`src/rtl/uart_tx_fifo_if.sv`:
```
// rtl/uart_tx_fifo_if.sv - producer-side write handshake for the UART transmitter FIFO
interface uart_tx_fifo_if #(
    parameter int DATA_BITS = 8
);
    logic                 wr_valid;
    logic [DATA_BITS-1:0] wr_data;
    logic                 wr_ready;

    modport master (output wr_valid, output wr_data, input wr_ready);
    modport slave  (input wr_valid, input wr_data, output wr_ready);
endinterface

```
`src/rtl/uart_tx_fifo.sv`:
```
// rtl/uart_tx_fifo.sv - UART transmitter with input FIFO, configurable frame format
module uart_tx_fifo #(
    parameter int CLK_PER_HALF_BIT = 5208,
    parameter int DATA_BITS        = 8,
    parameter int PARITY           = 0,
    parameter int STOP_BITS        = 1,
    parameter int FIFO_DEPTH       = 16
) (
    input  logic                            clock,
    input  logic                            reset_n,
    uart_tx_fifo_if.slave                   wr,
    output logic [$clog2(FIFO_DEPTH):0]     fifo_count,
    output logic                            tx_busy,
    output logic                            txd
);
    localparam int T  = 2 * CLK_PER_HALF_BIT;
    localparam int TW = (T > 2) ? $clog2(T) : 1;
    localparam int AW = $clog2(FIFO_DEPTH);
    localparam int DW = $clog2(DATA_BITS);

    typedef enum logic [2:0] {IDLE, START, DATA, PAR, STOP} state_t;

    state_t               state, state_nx;
    logic [DATA_BITS-1:0] mem [FIFO_DEPTH];
    logic [AW-1:0]        rd_ptr, wr_ptr;
    logic [AW:0]          count;
    logic [TW-1:0]        bit_cnt;
    logic [DW-1:0]        data_idx;
    logic                 stop_idx;
    logic [DATA_BITS-1:0] shifter;
    logic                 par_bit;
    logic                 txd_r;
    logic                 push, pop, bit_end;
    logic [DATA_BITS-1:0] head;

    assign head       = mem[rd_ptr];
    assign bit_end    = (bit_cnt == TW'(T - 1));
    assign wr.wr_ready = (count != (AW+1)'(FIFO_DEPTH));
    assign push       = wr.wr_valid && wr.wr_ready;
    assign fifo_count = count;
    assign tx_busy    = (state != IDLE) || (count != '0);
    assign txd        = txd_r;

    always_ff @(posedge clock or negedge reset_n) begin
        if (!reset_n) state <= IDLE;
        else          state <= state_nx;
    end

    // A pop is only ever taken when the line is free: from IDLE, or on the
    // last clock of the final stop bit so the next start bit follows with no gap.
    always_comb begin
        state_nx = state;
        pop      = 1'b0;
        case (state)
            IDLE: if (count != '0) begin
                pop      = 1'b1;
                state_nx = START;
            end
            START: if (bit_end) state_nx = DATA;
            DATA: if (bit_end && data_idx == DW'(DATA_BITS - 1))
                state_nx = (PARITY != 0) ? PAR : STOP;
            PAR: if (bit_end) state_nx = STOP;
            STOP: if (bit_end && stop_idx == 1'(STOP_BITS - 1)) begin
                if (count != '0) begin
                    pop      = 1'b1;
                    state_nx = START;
                end else begin
                    state_nx = IDLE;
                end
            end
            default: state_nx = IDLE;
        endcase
    end

    always_ff @(posedge clock) begin
        if (push) mem[wr_ptr] <= wr.wr_data;
    end

    always_ff @(posedge clock or negedge reset_n) begin
        if (!reset_n) begin
            wr_ptr <= '0;
            rd_ptr <= '0;
            count  <= '0;
        end else begin
            if (push) wr_ptr <= wr_ptr + 1'b1;
            if (pop)  rd_ptr <= rd_ptr + 1'b1;
            case ({push, pop})
                2'b10:   count <= count + 1'b1;
                2'b01:   count <= count - 1'b1;
                default: count <= count;
            endcase
        end
    end

    always_ff @(posedge clock or negedge reset_n) begin
        if (!reset_n) begin
            txd_r    <= 1'b1;
            bit_cnt  <= '0;
            data_idx <= '0;
            stop_idx <= 1'b0;
            shifter  <= '0;
            par_bit  <= 1'b0;
        end else if (pop) begin
            shifter  <= head;
            par_bit  <= (PARITY == 1) ? ~^head : ^head;
            txd_r    <= 1'b0;
            bit_cnt  <= '0;
            data_idx <= '0;
            stop_idx <= 1'b0;
        end else if (state != IDLE) begin
            if (bit_end) begin
                bit_cnt <= '0;
                case (state)
                    START: begin
                        txd_r   <= shifter[0];
                        shifter <= shifter >> 1;
                    end
                    DATA: if (data_idx == DW'(DATA_BITS - 1)) begin
                        txd_r <= (PARITY != 0) ? par_bit : 1'b1;
                    end else begin
                        data_idx <= data_idx + 1'b1;
                        txd_r    <= shifter[0];
                        shifter  <= shifter >> 1;
                    end
                    PAR:  txd_r <= 1'b1;
                    STOP: begin
                        stop_idx <= stop_idx + 1'b1;
                        txd_r    <= 1'b1;
                    end
                    default: txd_r <= 1'b1;
                endcase
            end else begin
                bit_cnt <= bit_cnt + 1'b1;
            end
        end
    end
endmodule
```
`src/flat_wrapper.sv`:
```
// flat-port wrapper written by rule: the top's interface ports become plain ports
module uart_tx_fifo_flat 
#(
    parameter int CLK_PER_HALF_BIT = 5208,
    parameter int DATA_BITS        = 8,
    parameter int PARITY           = 0,
    parameter int STOP_BITS        = 1,
    parameter int FIFO_DEPTH       = 16
)
  (clock, reset_n, fifo_count, tx_busy, txd, wr_wr_valid, wr_wr_data, wr_wr_ready);
  uart_tx_fifo_if #(.DATA_BITS(DATA_BITS)) wr_i ();
  input  logic clock;
  input  logic reset_n;
  output logic [$clog2(FIFO_DEPTH):0] fifo_count;
  output logic tx_busy;
  output logic txd;
  input wire logic [$bits(wr_i.wr_valid)-1:0] wr_wr_valid;
  input wire logic [$bits(wr_i.wr_data)-1:0] wr_wr_data;
  output wire logic [$bits(wr_i.wr_ready)-1:0] wr_wr_ready;
  assign wr_i.wr_valid = wr_wr_valid;
  assign wr_i.wr_data = wr_wr_data;
  assign wr_wr_ready = wr_i.wr_ready;
  uart_tx_fifo #(.CLK_PER_HALF_BIT(CLK_PER_HALF_BIT), .DATA_BITS(DATA_BITS), .PARITY(PARITY), .STOP_BITS(STOP_BITS), .FIFO_DEPTH(FIFO_DEPTH)) u_core (.clock(clock), .reset_n(reset_n), .wr(wr_i), .fifo_count(fifo_count), .tx_busy(tx_busy), .txd(txd));
endmodule
```
`config.mk`:
```
export PLATFORM = asap7
export DESIGN_NAME = uart_tx_fifo_flat
export DESIGN_NICKNAME = d
export VERILOG_FILES = /design/src/rtl/uart_tx_fifo_if.sv /design/src/rtl/uart_tx_fifo.sv /design/src/flat_wrapper.sv
export SDC_FILE = /design/constraint.sdc
export NUM_CORES = 1
export LEC_CHECK = 0
export BUFFER_PORTS_ARGS = -buffer_cell BUFx4_ASAP7_75t_R
export CAP_MARGIN = 25
export CORE_MARGIN = 2
export CORE_UTILIZATION = 37
export CORNER = TC
export CTS_CLUSTER_SIZE = 20
export DETAILED_ROUTE_END_ITERATION = 6
export PLACE_DENSITY = 0.53
export SYNTH_ARGS = -nofsm -noshare
export SYNTH_HDL_FRONTEND = slang
export SYNTH_SLANG_ARGS = --single-unit
```
`constraint.sdc`:
```
# times in ps, capacitances in fF
create_clock -name clock -period 820 [get_ports clock]
set_input_delay 82 -clock clock [delete_from_list [all_inputs] [get_ports clock]]
set_output_delay 82 -clock clock [all_outputs]
set_load 10 [all_outputs]
```
=== Word-level counts from Yosys, hierarchy flattened ===
Memory sizes are Yosys's and may differ from the RTL's.
Index checks and enable logic that the tools add are counted.

* Flip-flop bits (word level): 43
* Latch bits: 0
* Memory bits (writable): 128
* Memory bits (read-only): 0
* Output and inout bits: 8
* Memories kept: 1
* Word-level logic and storage cells: 87

* Eq/ne operators: 16
* Bitwise logic cells: 1
* Reduce and logical (&&, ||, !) cells: 18
* Multipliers: 0
* Multiplexer cells: 35
* Magnitude comparators: 0
* Add/subtract/negate cells: 7
* Shift-type cells: 0
* Divide/modulo/power cells: 0

{| class="wikitable"
|+ Memories
! name !! depth !! bits a word !! read ports !! clocked after Yosys merged registers in !! wr ports !! RTL line !! source
|-
| u_core.mem || 16 || 8 || 1 || 0 || 1 || uart_tx_fifo.sv:24 || <nowiki>logic [DATA_BITS-1:0] mem [FIFO_DEPTH];</nowiki>
|}

{| class="wikitable"
|+ Operator list
! cell !! number
|-
| $mux W14 || 3
|-
| $mux W8 || 4
|-
| $mux W3 || 10
|-
| $pmux W8 S2 || 1
|-
| $pmux W3 S5 || 1
|-
| $add A14 B1 Y14 const B || 1
|-
| $eq A14 B14 Y1 const B || 1
|-
| $mux W1 || 13
|-
| $ne A2 B1 Y1 const B || 6
|-
| $pmux W5 S2 || 1
|-
| $reduce_bool A2 Y1 || 5
|-
| $add A4 B1 Y4 const B || 2
|-
| $reduce_and A4 Y1 || 2
|-
| $eq A3 B2 Y1 const B || 2
|-
| $eq A3 B3 Y1 const B || 2
|-
| $reduce_bool A3 Y1 || 2
|-
| $add A5 B1 Y5 const B || 1
|-
| $ne A5 B5 Y1 const B || 1
|-
| $reduce_and A5 Y1 || 1
|-
| $reduce_bool A5 Y1 || 1
|-
| $sub A5 B1 Y5 const B || 1
|-
| $pmux W1 S2 || 2
|-
| $add A3 B1 Y3 const B || 1
|-
| $eq A3 B1 Y1 const B || 1
|-
| 10 further kinds || 12
|}

=== Longest topological paths before layout ===
* Word-level depth: 6
* Mapped depth: 11
* Mapped depth without buffers: 10

=== Worst setup path before layout ===
OpenSTA, ideal clock, no wires.

* Path type: flip-flop to flip-flop
* From: register u_core.count[4], in the netlist u_core.fifo_count[4]
* To: register u_core.count[4], in the netlist u_core.fifo_count[4]
* Setup slack: 451.0 ps
* Arrival time: 350.1 ps
* Required time: 801.1 ps
* Cell stages (with the launch flop): 11
* Path through: DFFASRHQNx1 INVx1 AO21x1 BUFx3 NAND3x1 INVx1 FAx1 OR4x1 INVx1 AO32x1 XNOR2x2

* Word-level cells in the longest chain between the ends: 6
* Elaborated cells on any way between the ends: 12
* Classes of those cells: 2 x add/sub; 3 x eq/ne; 4 x mux; 3 x reduce/logical

{| class="wikitable"
|+ Ends and longest elaborated chain
! item !! RTL line !! source
|-
| start: declaration || uart_tx_fifo.sv:26 || <nowiki>logic [AW:0] count;</nowiki>
|-
| start signal: assignment || uart_tx_fifo.sv:88 || <nowiki>2'b10: count <= count + 1'b1;</nowiki>
|-
| start signal: assignment || uart_tx_fifo.sv:89 || <nowiki>2'b01: count <= count - 1'b1;</nowiki>
|-
| start signal: assignment || uart_tx_fifo.sv:90 || <nowiki>default: count <= count;</nowiki>
|-
| $reduce_bool A5 Y1 || uart_tx_fifo.sv:55, uart_tx_fifo.sv:64 ||
|-
| $mux W1 || uart_tx_fifo.sv:55, uart_tx_fifo.sv:64 ||
|-
| $mux W1 || uart_tx_fifo.sv:63 || <nowiki>STOP: if (bit_end && stop_idx == 1'(STOP_BITS - 1)) begin</nowiki>
|-
| $pmux W1 S2 || uart_tx_fifo.sv:54 || <nowiki>case (state)</nowiki>
|-
| $eq A2 B1 Y1 or $eq A2 B2 Y1 (tied branches) || uart_tx_fifo.sv:87 || <nowiki>case ({push, pop})</nowiki>
|-
| $pmux W5 S2 or $reduce_bool A2 Y1 (tied branches) || - ||
|}

Several ways; a longest one is shown, not always the timed one.
A chain may end at the register's enable or synchronous reset.

=== Final worst setup path ===
* From: register u_core.rd_ptr[1]
* To: register u_core.shifter[6]

* Word-level cells in the longest chain between the ends: 2

{| class="wikitable"
|+ Ends and longest elaborated chain
! item !! RTL line !! source
|-
| start: declaration || uart_tx_fifo.sv:25 || <nowiki>logic [AW-1:0] rd_ptr, wr_ptr;</nowiki>
|-
| start signal: assignment || uart_tx_fifo.sv:86 || <nowiki>if (pop) rd_ptr <= rd_ptr + 1'b1;</nowiki>
|-
| $mem_v2 Z16 W8 || - ||
|-
| $mux W8 || uart_tx_fifo.sv:103 || <nowiki>end else if (pop) begin</nowiki>
|-
| end signal: assignment || uart_tx_fifo.sv:116 || <nowiki>shifter <= shifter >> 1;</nowiki>
|-
| end signal: assignment || uart_tx_fifo.sv:123 || <nowiki>shifter <= shifter >> 1;</nowiki>
|-
| end: declaration || uart_tx_fifo.sv:30 || <nowiki>logic [DATA_BITS-1:0] shifter;</nowiki>
|}

No other way between the ends.

==> results.sh <==
export IMPL_fillers=1641
export IMPL_peakVddDrop_v=0.001879
export IMPL_p_sw_share_pct=31.49
export IMPL_wirelength_um=2435
export IMPL_leakagePower_nw=103.7
export IMPL_postPlaceCellArea_sq_um=124.3
export IMPL_area_delta_synth_final_pct=7.069
export IMPL_skew_ps=6.656
export IMPL_start_util_pct=37.86
export IMPL_grt_usage_pct=6.062
export IMPL_yosys_area_share_simple_pct=26.20
export IMPL_critPathRequiredTime_ps=898
export IMPL_avgSynthCellArea_sq_um=0.1293
export IMPL_path_max_fanout=38
export IMPL_grt_max_degree=75
export IMPL_synth_seq_cells=171
export IMPL_rsz0062_at_grt="false"
export IMPL_via_count=7876
export IMPL_drive_gt1_share_pct=21.69
export IMPL_fin_crit_ps=434.6
export IMPL_cts_max_level=4
export IMPL_io_pins=19
export IMPL_numCtsBuffers=17
export IMPL_ant_nets=0
export IMPL_fin_area_sq_um=130.3
export IMPL_synth_area_sq_um=121.7
export IMPL_final_max_slew_violation_count=0
export IMPL_wl_m2_um=1120
export IMPL_maxCapViolations=0
export IMPL_grt_pass1_wl_um=3756
export IMPL_crit_path_cell_trace="BUFx3 -> NOR2x1 -> OA211x2 -> OR5x1 -> AO21x1 -> AO22x1"
export IMPL_ctsResizeCount=0
export IMPL_cp_slowest_cell="DFFASRHQNx1"
export IMPL_p_sw_mw=0.3316
export IMPL_diodes=0
export IMPL_synth_comb_area_leader="simple AND/OR/NAND/NOR gates"
export IMPL_gp_congestion=0.5678
export IMPL_worst_pin_slew_ps=197.5
export IMPL_core_area_sq_um=321.4
export IMPL_pre_cts_slack_ps=383.9
export IMPL_dieArea_sq_um=489.9
export IMPL_netlist_instances=941
export IMPL_synthAdderAreaFrac_pct=0.1677
export IMPL_die_h_um=22.13
export IMPL_cts_root_buf="BUFx4"
export IMPL_finalNetCount=967
export IMPL_mostFrequentLayoutCells="NAND2x1 (141), DFFHQNx1 (128), AO21x1 (104)"
export IMPL_setup_worst_path_end_class="flip-flop"
export IMPL_setup_violations_final=0
export IMPL_m3_wirelength_um=1154
export IMPL_status="complete, no violations"
export IMPL_cts_tree="done"
export IMPL_post_cts_setup_buffer_count=0
export IMPL_post_route_drc_count=0
export IMPL_clock_path_buffers=2
export IMPL_io_buffers=18
export IMPL_crit_arrival_ps=512
export IMPL_die_w_um=22.13
export IMPL_wire_per_inst_um=2.214
export IMPL_crit_buf_inv=1
export IMPL_grt_remaining_overflow=0
export IMPL_cp_slowest_stage_delay_ps=138
export IMPL_internal_power_mw=0.7214
export IMPL_hold_viol_final=0
export IMPL_clk_pin_slew_ps=18
export IMPL_clock_sinks=171
export IMPL_start_kind="flip-flop"
export IMPL_period_share_pct=53.00
export IMPL_grt_pass1_vias=6958
export IMPL_synth_xor_area_share_pct=1.857
export IMPL_worstSetupPathType="flip-flop to flip-flop"
export IMPL_finalSetupTns_ps=0
export IMPL_cp_top_family="flip-flops"
export IMPL_finalWorstSetupSlack_ps=385.4
export IMPL_slew_headroom_pct=38.28
export IMPL_fmax_mhz=2301
export IMPL_seqCellArea_sq_um=53.63
export IMPL_dr_pass1_iters=4
export IMPL_clock_latency_ps=87
export IMPL_seq_power_share_pct=48.0
export IMPL_rows=66
export IMPL_hp_class="input pin to asynchronous set/reset pin"
export IMPL_yosys_cell_types_count=36
export IMPL_synth_compound_area_share_pct=19.94
export IMPL_yosysSeqAreaShare_pct=44.07
export IMPL_first_iter_violations=157
export IMPL_avgViaCountPerCell=7.160
export IMPL_holdBufCountCts=0
export IMPL_yosys_warnings=1
export IMPL_final_common_cell="NAND2x1"
export IMPL_clockPowerShare_pct=20.6
export IMPL_multi_input_area_sq_um=58.61
export IMPL_hpwl_um=1588
export IMPL_power_frac_comb_pct=31.4
export IMPL_wl_m4_um=121
export IMPL_powerDensity_mw_per_mm2=8083
[metal layers]
metal	up-vias	GRT usage, %	part of all wire [%]
M7	-	0	0
M6	0	0	0
M5	0	1.194	1.6
M4	39	1.363	5.0
M3	274	11.78	47
M2	4447	15.12	46
M1	3116	-	-
[path summary, 6_finish.rpt]
path,startpoint,endpoint,slack (ps),cells after the start
max in group asynchronous,reset_n,u_core.txd$_DFFE_PN1P_,737,1
worst min register to register,u_core.data_idx[2]$_DFFE_PN0P_,u_core.data_idx[2]$_DFFE_PN0P_,57,1
worst max register to register,u_core.rd_ptr[1]$_DFFE_PN0P_,u_core.shifter[6]$_DFFE_PN0P_,385,6
worst max-delay path,u_core.rd_ptr[1]$_DFFE_PN0P_,u_core.shifter[6]$_DFFE_PN0P_,385,6
worst min-delay path,reset_n,u_core.bit_cnt[3]$_DFFE_PN0P_,10,1
min in group clock,wr_wr_data[4],u_core.mem[1][4]$_DFFE_PP_,38,2
[cell families after synthesis]
kind of cell             count (synthesis)
other                                    1
AO/OA/AOI/OAI                          236
AND/OR/NAND/NOR                        354
XOR/XNOR                                14
flip-flops                             171
adder cells (fa/ha/maj)                  1
buffers and inverters                  164
[final cells by class]
cell class              count  share of cell area [%]
repair buffers             21                   1.656
multi-input cells         605                   44.99
clock buffers              21                   3.145
tie cells                  43                   1.444
flip-flops and latches    171                   41.16
well taps                 132                   2.954
inverters                  96                   3.234
clock inverters            11                   1.421
[power by group through the flow]
stage          Sequential (mW)  Clock (mW)  Combinational (mW)
5_1_grt                  0.513       0.227               0.349
3_5_place_dp             0.515           0               0.329
4_1_cts                  0.507       0.220               0.332
6_report                 0.506       0.217               0.330
3_3_place_gp             0.516           0               0.329
2_1_floorplan            0.500           0               0.314
[through the flow]
step	total power [mW]	hold slack (ps)	util, %	instances
global placement	0.8451	56.82	38.69	1068
detailed placement	0.8444	58.11	38.69	1068
CTS	1.058	11.50	40.54	1100
floorplan	0.8140	55.33	-	983
global route	1.089	9.500	40.54	1100
finish	1.053	9.859	40.54	1100
[Yosys cell counts]
cell	number	area share (%)
OAI21x1	2	0.19
AOI221x1	1	0.17
OR4x1	5	0.42
XNOR2x2	12	1.6
INVx1	95	3.4
OR3x1	36	2.6
AND4x1	9	0.75
NAND2x1	141	10
OA21x2	55	4.6
AND2x2	17	1.2
XOR2x2	1	0.13
AO31x2	1	0.19
AO22x1	9	0.97
BUFx4f	1	0.096
DFFASRHQNx1	43	13
BUFx2	54	3.2
NAND3x1	1	0.13
AO33x2	6	0.72
AND2x4	2	0.24
AO32x1	1	0.096
OR4x2	4	0.38
TIEHIx1	1	0.036
DFFHQNx1	128	31
AO21x1	104	7.5
AOI211x1	1	0.14
INVx2	1	0.048
XNOR2x1	1	0.14
FAx1	1	0.17
NOR2x1	90	6.5
OR5x1	7	0.67
OA211x2	52	5.0
AND3x1	29	2.1
AOI21x1	4	0.38
AND5x1	7	0.67
OR2x2	6	0.43
BUFx3	13	0.93
[flip-flops by register name, summed over array words and instances, names as in the netlist]
name,flops
u_core.txd,1
u_core.rd_ptr,4
u_core.bit_cnt,14
u_core.state,3
u_core.wr_ptr,4
u_core.mem,128
u_core.data_idx,3
u_core.shifter,8
u_core.fifo_count,5
u_core.stop_idx,1
No activity file was read; power rests on OpenSTA's default activity.
